$ cat config.mk
export PLATFORM = ihp-sg13g2
export DESIGN_NAME = speed_ramp_flat
export DESIGN_NICKNAME = d
export VERILOG_FILES = /design/src/rtl/speed_ramp_if.sv /design/src/rtl/speed_ramp.sv /design/src/flat_wrapper.sv
export SDC_FILE = /design/constraint.sdc
export NUM_CORES = 1
export LEC_CHECK = 0
export ABC_CLOCK_PERIOD_IN_PS = 8900
export BUFFER_PORTS_ARGS = -buffer_cell sg13g2_buf_2
export CAP_MARGIN = 0
export CORE_MARGIN = 22
export CORE_UTILIZATION = 45
export DETAILED_ROUTE_END_ITERATION = 10
export HOLD_SLACK_MARGIN = 0.03
export PLACE_DENSITY = 0.64
export SYNTH_ARGS = -nofsm -noshare
export SYNTH_HDL_FRONTEND = slang
export SYNTH_SLANG_ARGS = --single-unit
$ cat constraint.sdc
create_clock -name clk -period 8.9 [get_ports clk]
set_input_delay 2.225 -clock clk [delete_from_list [all_inputs] [get_ports clk]]
set_output_delay 2.225 -clock clk [all_outputs]
set_load 0.1 [all_outputs]
$ cat src/rtl/speed_ramp_if.sv
// rtl/speed_ramp_if.sv - target/step handshake channel into speed_ramp
interface speed_ramp_if #(
  parameter int NBITS = 32
);
  logic [NBITS-1:0] tgtL_i;
  logic [NBITS-1:0] tgtR_i;
  logic [NBITS-1:0] step_i;
  logic             tgt_valid_i;
  logic             tgt_ready_o;

  modport master (output tgtL_i, tgtR_i, step_i, tgt_valid_i, input tgt_ready_o);
  modport slave  (input tgtL_i, tgtR_i, step_i, tgt_valid_i, output tgt_ready_o);
endinterface

$ cat src/rtl/speed_ramp.sv
// rtl/speed_ramp.sv - slew-limited left/right speed setpoint generator with emergency stop
// Define SPEED_RAMP_CLAMP_EN to clamp accepted targets to [-VMAX, +VMAX] and report it on sat_o.
module speed_ramp #(
  parameter int          CLK_FREQ  = 50_000_000,
  parameter int          RAMP_FREQ = 1_000,
  parameter int          NBITS     = 32,
  parameter int          STOP_STEP = 64,
  parameter logic [31:0] VMAX      = 32'h0000_7FFF
) (
  input  logic             clk,
  input  logic             rst,
  input  logic             clr,
  input  logic             en,
  speed_ramp_if.slave      tgt_if,
  input  logic             stop_i,
  output logic [NBITS-1:0] speedL_o,
  output logic [NBITS-1:0] speedR_o,
  output logic             done_o,
  output logic             tick_o,
  output logic             sat_o
);
  localparam int               TICK_MAX    = CLK_FREQ / RAMP_FREQ;
  localparam int               CW          = (TICK_MAX > 0) ? $clog2(TICK_MAX + 1) : 1;
  localparam logic [CW-1:0]    TICK_LAST   = CW'(TICK_MAX);
  localparam logic [NBITS-1:0] STOP_STEP_V = NBITS'(STOP_STEP);

  typedef enum logic [1:0] {IDLE, RAMP, STOP} state_t;

  state_t           state_q, state_d;
  logic [CW-1:0]    cnt_q, cnt_d;
  logic             tick_q, tick_d, ready_q, ready_d, done_q, done_d, sat_q, sat_d;
  logic [NBITS-1:0] spdL_q, spdL_d, spdR_q, spdR_d;
  logic [NBITS-1:0] tgtL_q, tgtL_d, tgtR_q, tgtR_d, step_q, step_d;
  logic [NBITS:0]   inL, inR;
  logic             xfer, at_tgt;

  // Difference is taken in NBITS+1 bits so full-scale opposite-sign pairs cannot wrap.
  function automatic logic [NBITS-1:0] slew(input logic [NBITS-1:0] s, t, stp);
    logic [NBITS:0] diff;
    logic [NBITS:0] mag;
    diff = {t[NBITS-1], t} - {s[NBITS-1], s};
    mag  = diff[NBITS] ? -diff : diff;
    if (mag <= {1'b0, stp}) slew = t;
    else if (diff[NBITS])   slew = s - stp;
    else                    slew = s + stp;
  endfunction

`ifdef SPEED_RAMP_CLAMP_EN
  localparam logic signed [NBITS-1:0] VMAX_P = NBITS'(VMAX);
  localparam logic signed [NBITS-1:0] VMAX_N = -VMAX_P;

  // Result is {clamped, value}.
  function automatic logic [NBITS:0] clamp(input logic [NBITS-1:0] v);
    if ($signed(v) > VMAX_P)      clamp = {1'b1, VMAX_P};
    else if ($signed(v) < VMAX_N) clamp = {1'b1, VMAX_N};
    else                          clamp = {1'b0, v};
  endfunction

  assign inL = clamp(tgt_if.tgtL_i);
  assign inR = clamp(tgt_if.tgtR_i);
`else
  logic unused_vmax;
  assign unused_vmax = ^VMAX;
  assign inL = {1'b0, tgt_if.tgtL_i};
  assign inR = {1'b0, tgt_if.tgtR_i};
`endif

  assign xfer   = tgt_if.tgt_valid_i & ready_q;
  assign at_tgt = (spdL_q == tgtL_q) && (spdR_q == tgtR_q);

  always_comb begin
    state_d = state_q;
    cnt_d   = cnt_q;
    tick_d  = 1'b0;
    spdL_d  = spdL_q;
    spdR_d  = spdR_q;
    tgtL_d  = tgtL_q;
    tgtR_d  = tgtR_q;
    step_d  = step_q;
    done_d  = at_tgt;
    sat_d   = sat_q;
    if (en) begin
      tick_d = (cnt_q == TICK_LAST);
      cnt_d  = tick_d ? '0 : cnt_q + CW'(1);
    end
    if (clr) begin
      spdL_d  = '0;
      spdR_d  = '0;
      tgtL_d  = '0;
      tgtR_d  = '0;
      state_d = IDLE;
      done_d  = 1'b1;
      sat_d   = 1'b0;
    end else if (stop_i) begin
      state_d = STOP;
      tgtL_d  = '0;
      tgtR_d  = '0;
      step_d  = STOP_STEP_V;
      if (state_q == STOP && tick_q) begin
        spdL_d = slew(spdL_q, tgtL_q, step_q);
        spdR_d = slew(spdR_q, tgtR_q, step_q);
      end
    end else begin
      // A tick coinciding with a transfer still steers toward the old targets.
      if (tick_q && state_q != IDLE) begin
        spdL_d = slew(spdL_q, tgtL_q, step_q);
        spdR_d = slew(spdR_q, tgtR_q, step_q);
      end
      case (state_q)
        IDLE, RAMP: begin
          if (xfer) begin
            tgtL_d  = inL[NBITS-1:0];
            tgtR_d  = inR[NBITS-1:0];
            step_d  = tgt_if.step_i;
            sat_d   = inL[NBITS] | inR[NBITS];
            state_d = RAMP;
          end else if (state_q == RAMP && at_tgt) begin
            state_d = IDLE;
          end
        end
        default: begin
          if (spdL_q == '0 && spdR_q == '0) state_d = IDLE;
        end
      endcase
    end
    ready_d = (state_d != STOP);
  end

  always_ff @(posedge clk) begin
    if (!rst) begin
      state_q <= IDLE;
      cnt_q   <= '0;
      tick_q  <= 1'b0;
      ready_q <= 1'b0;
      done_q  <= 1'b1;
      sat_q   <= 1'b0;
      spdL_q  <= '0;
      spdR_q  <= '0;
      tgtL_q  <= '0;
      tgtR_q  <= '0;
      step_q  <= '0;
    end else begin
      state_q <= state_d;
      cnt_q   <= cnt_d;
      tick_q  <= tick_d;
      ready_q <= ready_d;
      done_q  <= done_d;
      sat_q   <= sat_d;
      spdL_q  <= spdL_d;
      spdR_q  <= spdR_d;
      tgtL_q  <= tgtL_d;
      tgtR_q  <= tgtR_d;
      step_q  <= step_d;
    end
  end

  assign tgt_if.tgt_ready_o = ready_q;
  assign speedL_o = spdL_q;
  assign speedR_o = spdR_q;
  assign done_o   = done_q;
  assign tick_o   = tick_q;
  assign sat_o    = sat_q;
endmodule

$ cat src/flat_wrapper.sv
// flat-port wrapper written by rule: the top's interface ports become plain ports
module speed_ramp_flat 
#(
  parameter int          CLK_FREQ  = 50_000_000,
  parameter int          RAMP_FREQ = 1_000,
  parameter int          NBITS     = 32,
  parameter int          STOP_STEP = 64,
  parameter logic [31:0] VMAX      = 32'h0000_7FFF
)
  (clk, rst, clr, en, stop_i, speedL_o, speedR_o, done_o, tick_o, sat_o, tgt_if_tgtL_i, tgt_if_tgtR_i, tgt_if_step_i, tgt_if_tgt_valid_i, tgt_if_tgt_ready_o);
  speed_ramp_if #(.NBITS(NBITS)) tgt_if_i ();
  input  logic clk;
  input  logic rst;
  input  logic clr;
  input  logic en;
  input  logic stop_i;
  output logic [NBITS-1:0] speedL_o;
  output logic [NBITS-1:0] speedR_o;
  output logic done_o;
  output logic tick_o;
  output logic sat_o;
  input wire logic [$bits(tgt_if_i.tgtL_i)-1:0] tgt_if_tgtL_i;
  input wire logic [$bits(tgt_if_i.tgtR_i)-1:0] tgt_if_tgtR_i;
  input wire logic [$bits(tgt_if_i.step_i)-1:0] tgt_if_step_i;
  input wire logic [$bits(tgt_if_i.tgt_valid_i)-1:0] tgt_if_tgt_valid_i;
  output wire logic [$bits(tgt_if_i.tgt_ready_o)-1:0] tgt_if_tgt_ready_o;
  assign tgt_if_i.tgtL_i = tgt_if_tgtL_i;
  assign tgt_if_i.tgtR_i = tgt_if_tgtR_i;
  assign tgt_if_i.step_i = tgt_if_step_i;
  assign tgt_if_i.tgt_valid_i = tgt_if_tgt_valid_i;
  assign tgt_if_tgt_ready_o = tgt_if_i.tgt_ready_o;
  speed_ramp #(.CLK_FREQ(CLK_FREQ), .RAMP_FREQ(RAMP_FREQ), .NBITS(NBITS), .STOP_STEP(STOP_STEP), .VMAX(VMAX)) u_core (.clk(clk), .rst(rst), .clr(clr), .en(en), .tgt_if(tgt_if_i), .stop_i(stop_i), .speedL_o(speedL_o), .speedR_o(speedR_o), .done_o(done_o), .tick_o(tick_o), .sat_o(sat_o));
endmodule
## Yosys cells after proc, flatten, opt, wreduce, memory -nomap -nowiden

Index checks and enable logic that the tools add are counted.

- Register bits: 181
- Input bits: 102
- Output and inout bits: 68

- Add/sub/neg operators: 9
- Order comparisons: 2
- Eq/ne operators: 7
- Mux-type cells: 22
- Bitwise logic cells: 3
- Reductions and logical operators: 19

Operators with widths:

| cell | number |
|---|---|
| $mux 32 | 13 |
| $le 33x32->1 | 2 |
| $mux 33 | 2 |
| $neg 33->33 | 2 |
| $sub 32x32->33 | 2 |
| $add 32x32->32 | 2 |
| $eq 32x32->1 | 2 |
| $logic_not 32->1 | 2 |
| $sub 32x32->32 | 2 |
| $add 16x1->16 const B | 1 |
| $eq 16x16->1 const B | 1 |
| $mux 16 | 1 |
| $mux 2 | 6 |
| $reduce_bool 2->1 | 4 |
| $reduce_and 2->1 | 3 |
| $logic_and 1x1->1 | 5 |
| $reduce_or 2->1 | 2 |
| $reduce_and 3->1 | 1 |
| $reduce_or 3->1 | 1 |
| $eq 2x1->1 const B | 1 |
| $eq 2x2->1 const B | 1 |
| $logic_not 2->1 | 1 |
| $ne 2x1->1 const B | 1 |
| $ne 2x2->1 const B | 1 |
| other kinds (2) | 3 |

## Longest topological paths before layout

Gate-level depths: netlist of the first run.

- Depth after elaboration: 9
- Gate-level depth with buffers: 37

## Least setup slack after synthesis of the first run

No wires, ideal clock.

- Kind: reg-to-reg
- Start: register u_core.spdL_q[0], in the netlist u_core.speedL_o[0]
- End: register u_core.spdL_q[11], in the netlist u_core.speedL_o[11]
- Setup time: 124 ps
- Arrival: 4415 ps
- Setup slack: 4361 ps
- Stages on the path, launching flop included: 34
- Path through: dfrbpq_1 -> buf_4 -> nor2b_2 -> a21oi_1 -> a221oi_1 -> o21ai_1 -> a21o_1 -> a21oi_1 -> buf_4 -> mux2_1 -> buf_4 -> a221oi_1 -> buf_4 -> and4_1 -> buf_8 -> nand3_1 -> a21oi_2 -> and4_1 -> o21ai_1 -> buf_2 -> nor4_2 -> mux2_1 -> or3_1 -> buf_1 -> a221oi_1 -> nor4_1 -> a22oi_1 -> buf_4 -> and2_1 -> buf_8 -> buf_8 -> mux2_1 -> a22oi_1 -> nor2_1

- Longest elaborated chain between the ends: 7
- Elaborated cells on any way between the ends: 11

RTL lines:

| item | RTL line | source |
|---|---|---|
| start, declared | speed_ramp.sv:32 | `logic [NBITS-1:0] spdL_q, spdL_d, spdR_q, spdR_d;` |
| start signal, assigned | speed_ramp.sv:149 | `spdL_q <= spdL_d;` |
| $sub 32x32->33 | speed_ramp.sv:41 | `diff = {t[NBITS-1], t} - {s[NBITS-1], s};` |
| $neg 33->33 | speed_ramp.sv:42 | `mag = diff[NBITS] ? -diff : diff;` |
| $mux 33 | speed_ramp.sv:42 |  |
| $le 33x32->1 | speed_ramp.sv:43 | `if (mag <= {1'b0, stp}) slew = t;` |
| $mux 32 * | speed_ramp.sv:43 |  |
| $mux 32, on equally long branches | speed_ramp.sv:105, speed_ramp.sv:99 |  |
| $mux 32 * | speed_ramp.sv:94 | `end else if (stop_i) begin` |

Mark *: on every way between the ends. The rest lies on a longest branch, timed or not. The select of a mux whose other input is x is not followed.
A chain may end at the register's enable or synchronous reset.

## Final worst setup path of the first run

- Start: register u_core.spdR_q[0], in the netlist u_core.speedR_o[0]
- End: register u_core.spdR_q[8], in the netlist u_core.speedR_o[8]

- Longest elaborated chain between the ends: 7
- Elaborated cells on any way between the ends: 11

RTL lines:

| item | RTL line | source |
|---|---|---|
| start, declared | speed_ramp.sv:32 |  |
| start signal, assigned | speed_ramp.sv:150 | `spdR_q <= spdR_d;` |
| $sub 32x32->33 | speed_ramp.sv:41 |  |
| $neg 33->33 | speed_ramp.sv:42 |  |
| $mux 33 | speed_ramp.sv:42 |  |
| $le 33x32->1 | speed_ramp.sv:43 |  |
| $mux 32 * | speed_ramp.sv:43 |  |
| $mux 32, on equally long branches | speed_ramp.sv:105, speed_ramp.sv:99 |  |
| $mux 32 * | speed_ramp.sv:94 |  |

Marked as above.

==> run summary, run 1 <==
Status = finished with violations
Failing checks = max-fanout violations
Mapped cell area = 45200 um2
Post-CTS sizing = 0
Max_cap viols = 0
Initial DRC count = 1536
CTS sink count = 181
Register-to-register setup slack = 2770 ps
Slew margin rel. = 70.5%
Leak Pwr = 3430 nW
Power Dens Cells = 64.6 nW/um2
GRT Metal2 Usage = 25.1%
CTS Buffer Depth = 3
Layout cell share with drive strength beyond 1 = 6.74%
Critical path launch point type = register
Mapped Cells = 3811
Crit-path slowest cell = nor4_1
CTS Buf Count = 49
Clock Power Share = 37.8%
I/O Pins = 170
Peak VDD IR = 0.00379 V
Final min period = 6130 ps
Ys Warns = 1
Final Hold Viols = 0
Die Span Y = 361 um
H-tree depth = 5
Vias per cell = 6.65
Power Internal = 0.00218 W
Most used cell along the critical path = a221oi_1
Max frequency = 0.163 GHz
Wl on Metal2 = 52.7 mm
Fin nets = 4113
Final Power = 0.00303 W
Netlist cell types = 45
Clock slew at reported path FFs = 30 ps
Core Rows = 83
Synth-to-Final Area Change = 3.76%
N_taps = 0
DRC Markers = 0
Number of max-fanout violations in the final report = 1
Post-route cell area = 46900 um2
I/O Buffers = 168
Clock Tree Root = buf_16
Vias = 26741
Metal3 routed WL = 61.0 mm
DR WL Metal4 = 5.92 mm
Metal4 Use GR = 0.236%
WL/cell = 29.8 um
Metal3 GRT Util = 21.6%
P_sw = 0.000842 W
Worst setup EP type = register
Clk Latency, worst-skew pair = 330 ps
Synthesized area per cell = 11.9 um2
Chip width = 361 um
Post-detail-place hpwl = 98.6 mm
Buffer and inverter count on the worst path = 3
Die ar. = 130000 um2
TNS Setup = 0 ps
Switching part of the total = 27.8%
First-pass GRT wire length = 179 mm
# diodes = 0
Setup violators final = 0
Aggregate routed wire length = 120 mm
Antenna viol nets, final = 0
Register area share after synthesis = 19.6%
Primary FF master, synth = dfrbpq_1
Hold_buf cts = 0
GR Overflow Total = 0
Cell family with most CP delay = simple AND/OR/NAND/NOR gates
All-Layer GR Usage = 11.7%
Logic pwr share = 25.3%
CTS tree = built
Vias in the first global route = 25856
Flop pwr share = 36.9%
Layout Skew = 28.6 ps
Pre-CTS WS = 3040 ps
Critical Path RT = 9080 ps
Final slew viol count = 0
Core Area = 99200 um2
Drt pass-1 iters = 5
Routability cong. = 0.551
Initial Util = 45.5%
RSZ-0062 raised after global routing = false
Worst-margin pin slew = 740 ps
Post-CTS Setup Bufs = 0
Top Usage Layer GRT = Metal2
Seq cells post-synth = 181
CP peak stage delay = 570 ps
Final core utilization = 47.2%
Cell Area, Placed = 44600 um2
CP max FO = 8
Final Cycle Share = 68.9%
Crit Path Category = reg -> reg
Final Worst Setup Slack = 2770 ps
Initial antenna violation count = 0
Pin count of the biggest net entering global routing = 17
Tightest Hold Check Type = reg -> reg
Data arrival time of the worst path = 6310 ps
[state kept, by name, summed over array words and instances (netlist names)]
name                       flops
u_core.speedL_o               32
u_core.state_q                 2
u_core.speedR_o               32
u_core.tgtL_q                 32
u_core.tick_o                  1
u_core.step_q                 32
u_core.tgt_if.tgt_ready_o      1
u_core.done_o                  1
u_core.tgtR_q                 32
u_core.cnt_q                  16
[Yosys cell counts, types with 128 or more instances]
library cell  instances  share of area (%)
a21oi_1             326                6.5
xnor2_1             211                6.8
a22oi_1             128                3.1
nor2_1              334                5.4
nand2_1             384                6.2
nand3_1             159                3.2
buf_1               273                4.4
nand2b_1            131                2.6
o21ai_1             311                6.2
nor3_1              137                2.8
inv_1               131                1.6
dfrbpq_1            181                 20
[stage by stage]
step | hold slack (ps) | instances
floorplan | 275 | 3991
global placement | 305 | 3960
detailed placement | 304 | 3960
CTS | 312 | 4020
global route | 336 | 4020
finish | 311 | 4020
[cell usage in the layout (no fill, tap or decap), drive strengths merged, types with 131 or more instances in the layout]
master and instances:
buf 511, nand2 387, nor2 337, a21oi 334, o21ai 311, xnor2 211, dfrbpq 181, tiehi 181
nand3 159, inv 149, nor3 142, nand2b 131
[worst reg2reg max path, stage delays in order (launching register included)]
cell and delay [ps]:
dfrbpq_1 250, nor2b_1 260, a21oi_2 130, a221oi_1 290
a22oi_1 280, a21oi_1 320, xnor2_1 270, nand3b_1 250
nor3_2 210, nand4_1 350, nor2_1 220, nand2_1 140
a221oi_1 310, a221oi_1 160, o21ai_1 280, a221oi_1 150
nor4_1 240, a221oi_1 110, or3_1 150, nor4_1 570
or3_2 330, buf_1 150, buf_1 170, buf_1 220
a22oi_1 110, a21oi_1 90
[kinds of logic after synthesis]
kind of cell	share of synthesized area, %
AO/OA/AOI/OAI	21.8
XOR/XNOR	8.93
buffers and inverters	14.0
flip-flops	19.6
multiplexers	1.82
other	0.0321
AND/OR/NAND/NOR	33.8
[layer usage]
| metal | part of all wire, % | vias up |
|---|---|---|
| Metal5 | 0.19 | - |
| Metal4 | 4.9 | 29 |
| Metal3 | 51 | 944 |
| Metal2 | 44 | 12333 |
| Metal1 | - | 13435 |
[final timing paths]
kind                                    startpoint                  to  cells past startpoint
worst max-delay path            u_core.speedR_o[0]  u_core.speedR_o[8]                     25
worst min-delay path              u_core.cnt_q[15]    u_core.cnt_q[15]                      2
worst max register to register  u_core.speedR_o[0]  u_core.speedR_o[8]                     25
worst min register to register    u_core.cnt_q[15]    u_core.cnt_q[15]                      2
[power groups by stage]
stage / clock network [W] / logic (W) / registers [W]
global placement: 0 / 0.000743 / 0.00112
global route: 0.00119 / 0.000837 / 0.00112
CTS: 0.00116 / 0.000750 / 0.00112
finish: 0.00115 / 0.000767 / 0.00112
floorplan: 0 / 0.000628 / 0.00112
detailed placement: 0 / 0.000745 / 0.00112
[layout make-up]
class                   count  area (um2)
tie cells                 182        1320
inverters                 138         778
multi-input cells        2997       30000
fillers                  6374       52400
flip-flops and latches    181        8870
clock buffers              49        2220
repair buffers            462        3660
clock inverters            11        59.9
No activity file was read; power rests on OpenSTA's default activity.
==> run 2: changes to the inputs <==
--- a/config.mk
+++ b/config.mk
@@ -5,7 +5,7 @@
 export SDC_FILE = /design/constraint.sdc
 export NUM_CORES = 1
 export LEC_CHECK = 0
-export ABC_CLOCK_PERIOD_IN_PS = 8900
+export ABC_CLOCK_PERIOD_IN_PS = 5910
 export BUFFER_PORTS_ARGS = -buffer_cell sg13g2_buf_2
 export CAP_MARGIN = 0
 export CORE_MARGIN = 22
==> constraint.sdc (replaced) <==
create_clock -name clk -period 5.91 [get_ports clk]
set_input_delay 1.4775 -clock clk [delete_from_list [all_inputs] [get_ports clk]]
set_output_delay 1.4775 -clock clk [all_outputs]
set_load 0.1 [all_outputs]
==> run 2 against run 1 <==
Net effect:
- the flow still finishes with violations (max-fanout violations)
- critical path depth increased by 2
- sequential cell count unchanged
- via count increased by 0.72%
- setup slack got worse by 2400 ps
- count of clock-buffer cells in the layout unchanged
- total power increased by 52%
- register-to-register slack got worse by 2400 ps
- global-route usage increased by 0.057 points
- non-clock buffer count increased by 35
- first-iteration DRC count increased by 7.5%
- worst hold slack improved by 0.88 ps
- critical path type unchanged
- largest cell class unchanged
==> run summary, run 2 (same netlist as run 1, synthesis figures left out) <==
Vias in the first global route = 26263
Most common cell after layout, fill and taps aside = nand2_1
Initial DRC count = 1651
Vias per cell = 6.64
Failing checks = max-fanout violations
Layout Skew = 27.2 ps
Crit Path Category = reg -> reg
Clk Latency, worst-skew pair = 330 ps
Fin nets = 4148
Multi-input combinational cell area = 30000 um2
Register-to-register setup slack = 410 ps
Worst-margin pin slew = 636 ps
Final Hold Viols = 0
Number of max-fanout violations in the final report = 1
CTS Buffer Depth = 3
Die Span Y = 361 um
DRC Markers = 0
Drt pass-1 iters = 5
Core Rows = 83
Data arrival time of the worst path = 5690 ps
Worst hold stages = 2
Synth-to-Final Area Change = 4.45%
Hold_buf cts = 0
Buffer and inverter count on the worst path = 4
Max frequency = 0.182 GHz
Cell family with most CP delay = compound AO/OA/AOI/OAI gates
Routability cong. = 0.534
CP peak stage delay = 350 ps
Most used cell along the critical path = buf_1
Final min period = 5500 ps
CP max FO = 8
Vias = 26934
Worst setup EP type = register
Clock Tree Root = buf_16
RR Endpoint = u_core.speedL_o[26]
Chip width = 361 um
Hold slack = 311 ps
Reg2reg path depth = 27
Status = finished with violations
Max_cap viols = 0
FF+latch area = 8870 um2
Post-detail-place hpwl = 99.2 mm
Final slew viol count = 0
Start of the worst register-to-register path = u_core.speedL_o[1]
Critical path launch point type = register
Layout cell share with drive strength beyond 1 = 7.13%
RSZ-0062 raised after global routing = false
Final core utilization = 47.5%
CTS sink count = 181
Pin count of the biggest net entering global routing = 17
Initial Util = 45.5%
I/O Buffers = 168
Crit-path slowest cell = and4_1
Peak VDD IR = 0.00195 V
Initial antenna violation count = 0
Die ar. = 130000 um2
WL/cell = 29.6 um
N_taps = 0
Launch point of the worst path = u_core.speedL_o[1]
Leak Pwr = 3410 nW
I/O Pins = 170
Layout fillers = 6346
Tightest Hold Check Type = reg -> reg
Clock slew at reported path FFs = 20 ps
Min-delay src = u_core.cnt_q[15]
Antenna viol nets, final = 0
Core Area = 99200 um2
Aggregate routed wire length = 120 mm
GR Overflow Total = 0
Most frequent cells in the layout = nand2_1 (383), nor2_1 (333), a21oi_1 (325)
All-Layer GR Usage = 11.7%
Critical Path RT = 6100 ps
TNS Setup = 0 ps
# diodes = 0
Min-Delay Endpoint = u_core.cnt_q[15]
First-pass GRT wire length = 180 mm
Power Dens Cells = 97.3 nW/um2
CTS Buf Count = 49
Setup violators final = 0
CTS tree = built
Final Cycle Share = 93.1%
H-tree depth = 5
Slew margin rel. = 74.6%
[run 2: per-layer routing]
metal | track usage (%) | vias up | wire length [um]
Metal5 | 0.0494 | - | 370
Metal4 | 0.0874 | 24 | 5530
Metal3 | 21.8 | 945 | 60800
Metal2 | 25.2 | 12460 | 53300
Metal1 | - | 13505 | -
[run 2: power by group]
part	internal (W)	switching, W	total (W)
sequential	0.00167	0.00000919	0.00168
clock	0.00121	0.000517	0.00173
combinational	0.000424	0.000759	0.00118
[run 2: layout make-up]
class                      count  share of cell area, %
tie                          182                   2.80
timing repair buffer         497                   8.37
inverter                     138                   1.65
sequential                   181                   18.8
clock inverter                11                  0.127
clock buffer                  49                   4.71
multi-input combinational   2997                   63.5
[run 2: how the worst max path moves through the flow]
stage                                      to  slack [ps]  depth (start not counted)
after global routing      u_core.speedL_o[26]           1                         27
after floorplan           u_core.speedL_o[11]        1370                         33
after global placement     u_core.speedL_o[4]         430                         27
after detailed placement   u_core.speedL_o[4]         380                         27
after CTS                 u_core.speedL_o[26]         370                         27
final                     u_core.speedL_o[26]         410                         27
[run 2: timing repair]
| action | CTS | global route |
|---|---|---|
| endpoints found under the setup margin | 0 | 44 |
| setup buffers | 0 | 15 |
| resized for setup | 0 | 4 |
[run 2: per-stage QoR]
stage / cells / setup slack (ps) / total power [W] / cell area [um2]
floorplan: 3991 / 1370 / 0.00263 / 46500
global placement: 3980 / 431 / 0.00283 / 44800
CTS: 4040 / 366 / 0.00457 / 47100
finish: 4055 / 409 / 0.00459 / 47200
global route: 4055 / 1.11 / 0.00478 / 47200
detailed placement: 3980 / 380 / 0.00284 / 44800
[run 2: worst reg2reg max path: stages (launching register included)]
cell	delay, ps
dfrbpq_1	210
buf_1	200
nor2b_1	170
a21oi_1	110
a221oi_1	240
o21ai_1	140
a21o_1	140
a21oi_1	140
buf_1	220
nand2_1	80
a221oi_1	300
and4_1	350
nand3_1	220
a21oi_2	160
and4_1	180
o21ai_1	120
nor4_2	290
mux2_1	230
or3_1	170
a221oi_1	210
nor4_1	90
a22oi_1	310
and2_1	310
buf_1	250
buf_1	200
mux2_1	190
a22oi_1	80
nor2_1	40
==> run 3: changes to the inputs <==
--- a/config.mk
+++ b/config.mk
@@ -8,6 +8,7 @@
 export ABC_CLOCK_PERIOD_IN_PS = 5910
 export BUFFER_PORTS_ARGS = -buffer_cell sg13g2_buf_2
 export CAP_MARGIN = 0
+export CORE_ASPECT_RATIO = 0.7
 export CORE_MARGIN = 22
 export CORE_UTILIZATION = 45
 export DETAILED_ROUTE_END_ITERATION = 10
==> run 3 against run 2 <==
Net effect:
- the run still ends with max-fanout violations unresolved
- sequential power is essentially flat
- global-route usage up 0.25 points
- maximum frequency is 0.91% lower
- core utilization is 0.19 points higher
- sequential share of layout area about the same
- setup slack worse by 50 ps
- critical path type unchanged
- largest cell class unchanged
- highest routed layer unchanged
==> run summary, run 3 (same netlist as run 1, synthesis figures left out) <==
Status = finished with violations
Failing checks = max-fanout violations
Clock slew at reported path FFs = 20 ps
Power Internal = 0.00329 W
Flop pwr share = 36.5%
Initial antenna violation count = 0
Crit Path Category = reg -> reg
CTS tree = built
Vias = 26983
Worst-margin pin slew = 766 ps
Peak VDD IR = 0.00434 V
H-tree depth = 5
Clk Latency, worst-skew pair = 310 ps
Max frequency = 0.180 GHz
CTS Buf Count = 49
# diodes = 0
Wl on Metal2 = 51.6 mm
Critical Path RT = 6100 ps
Core Area = 98700 um2
N_taps = 0
Final min period = 5550 ps
Buffer and inverter count on the worst path = 3
GR Overflow Total = 0
Most used cell along the critical path = o21ai_1
Die ar. = 131000 um2
Crit-path slowest cell = nand4_1
Leak Pwr = 3390 nW
Top Metal Used = Metal5
Synth-to-Final Area Change = 4.25%
P_sw = 0.00131 W
Aggregate routed wire length = 124 mm
I/O Pins = 170
Initial DRC count = 1595
Fin nets = 4138
Drt pass-1 iters = 5
RSZ-0062 raised after global routing = false
Most frequent cells in the layout = nand2_1 (383), nor2_1 (334), a21oi_1 (326)
Most common cell after layout, fill and taps aside = nand2_1
Final slew viol count = 0
Layout Skew = 11.2 ps
Clock Power Share = 38.0%
Clock Tree Root = buf_16
CTS Buffer Depth = 3
Cell family with most CP delay = simple AND/OR/NAND/NOR gates
Metal3 routed WL = 64.8 mm
DR WL Metal4 = 6.18 mm
Core Rows = 69
CTS sink count = 181
Initial Util = 45.8%
All-Layer GR Usage = 12.0%
Layout cell share with drive strength beyond 1 = 6.92%
Max_cap viols = 0
WL/cell = 30.6 um
Chip width = 423 um
Slew margin rel. = 69.5%
Tightest Hold Check Type = reg -> reg
Data arrival time of the worst path = 5740 ps
Hold slack = 301 ps
Switching part of the total = 28.4%
Vias in the first global route = 26534
Setup violators final = 0
Hold_buf cts = 0
Layout fillers = 6252
Post-detail-place hpwl = 102 mm
I/O Buffers = 168
Number of max-fanout violations in the final report = 1
First-pass GRT wire length = 183 mm
Logic pwr share = 25.5%
Pin count of the biggest net entering global routing = 17
TNS Setup = 0 ps
CP max FO = 7
Power Dens Cells = 97.8 nW/um2
DRC Markers = 0
Die Span Y = 309 um
Vias per cell = 6.67
CP peak stage delay = 400 ps
Routability cong. = 0.566
Final Hold Viols = 0
Worst setup EP type = register
Final Cycle Share = 93.9%
Antenna viol nets, final = 0
Critical path launch point type = register
[run 3: worst paths after layout]
kind / startpoint / end / slack [ps] / cells after the start
worst max-delay path: u_core.speedR_o[27] / u_core.speedR_o[30] / 360 / 26
worst min-delay path: u_core.step_q[24] / u_core.step_q[24] / 300 / 2
worst max register to register: u_core.speedR_o[27] / u_core.speedR_o[30] / 360 / 26
worst min register to register: u_core.step_q[24] / u_core.step_q[24] / 300 / 2
[run 3: per-stage QoR]
| stage | area, um2 | worst slack (ps) | power [W] | utilization, % | instances |
|---|---|---|---|---|---|
| floorplan | 46500 | 1370 | 0.00263 | - | 3991 |
| global placement | 44700 | 436 | 0.00282 | 45.3 | 3971 |
| detailed placement | 44700 | 234 | 0.00283 | 45.3 | 3971 |
| CTS | 47000 | 181 | 0.00459 | 47.6 | 4031 |
| global route | 47100 | 5.26 | 0.00478 | 47.7 | 4045 |
| finish | 47100 | 359 | 0.00461 | 47.7 | 4045 |
[run 3: per-layer routing]
layer,global-route usage [%],up-vias
Metal5,0.283,-
Metal4,0.439,50
Metal3,23.2,866
Metal2,24.0,12614
Metal1,-,13453
[run 3: repair_timing]
item                                    in CTS  in global routing
setup buffers                                0                 14
endpoints found under the setup margin       0                 53
resized for setup                            0                  3
[run 3: final cells by class]
class,count,area (um2),share of cell area [%]
repair buffers,487,3860,8.19
inverters,138,778,1.65
clock inverters,11,59.9,0.127
multi-input cells,2997,30000,63.7
clock buffers,49,2220,4.72
flip-flops and latches,181,8870,18.8
tie cells,182,1320,2.80
[run 3: power groups by stage]
stage                     registers [W]  logic [W]  clock network (W)
final                           0.00168    0.00118            0.00175
after detailed placement        0.00169    0.00114                  0
after global routing            0.00168    0.00128            0.00182
after floorplan                 0.00169   0.000945                  0
after global placement          0.00169    0.00113                  0
after CTS                       0.00168    0.00114            0.00176
[run 3: worst register-to-register path, delay by kind of cell (launching register included)]
| family | cells | stage delay [ps] |
|---|---|---|
| and+or+nand+nor | 12 | 2550 |
| AOI/OAI and AO/OA | 8 | 1340 |
| buffers and inverters | 3 | 570 |
| xor gates and xnor gates | 3 | 710 |
| DFF | 1 | 250 |
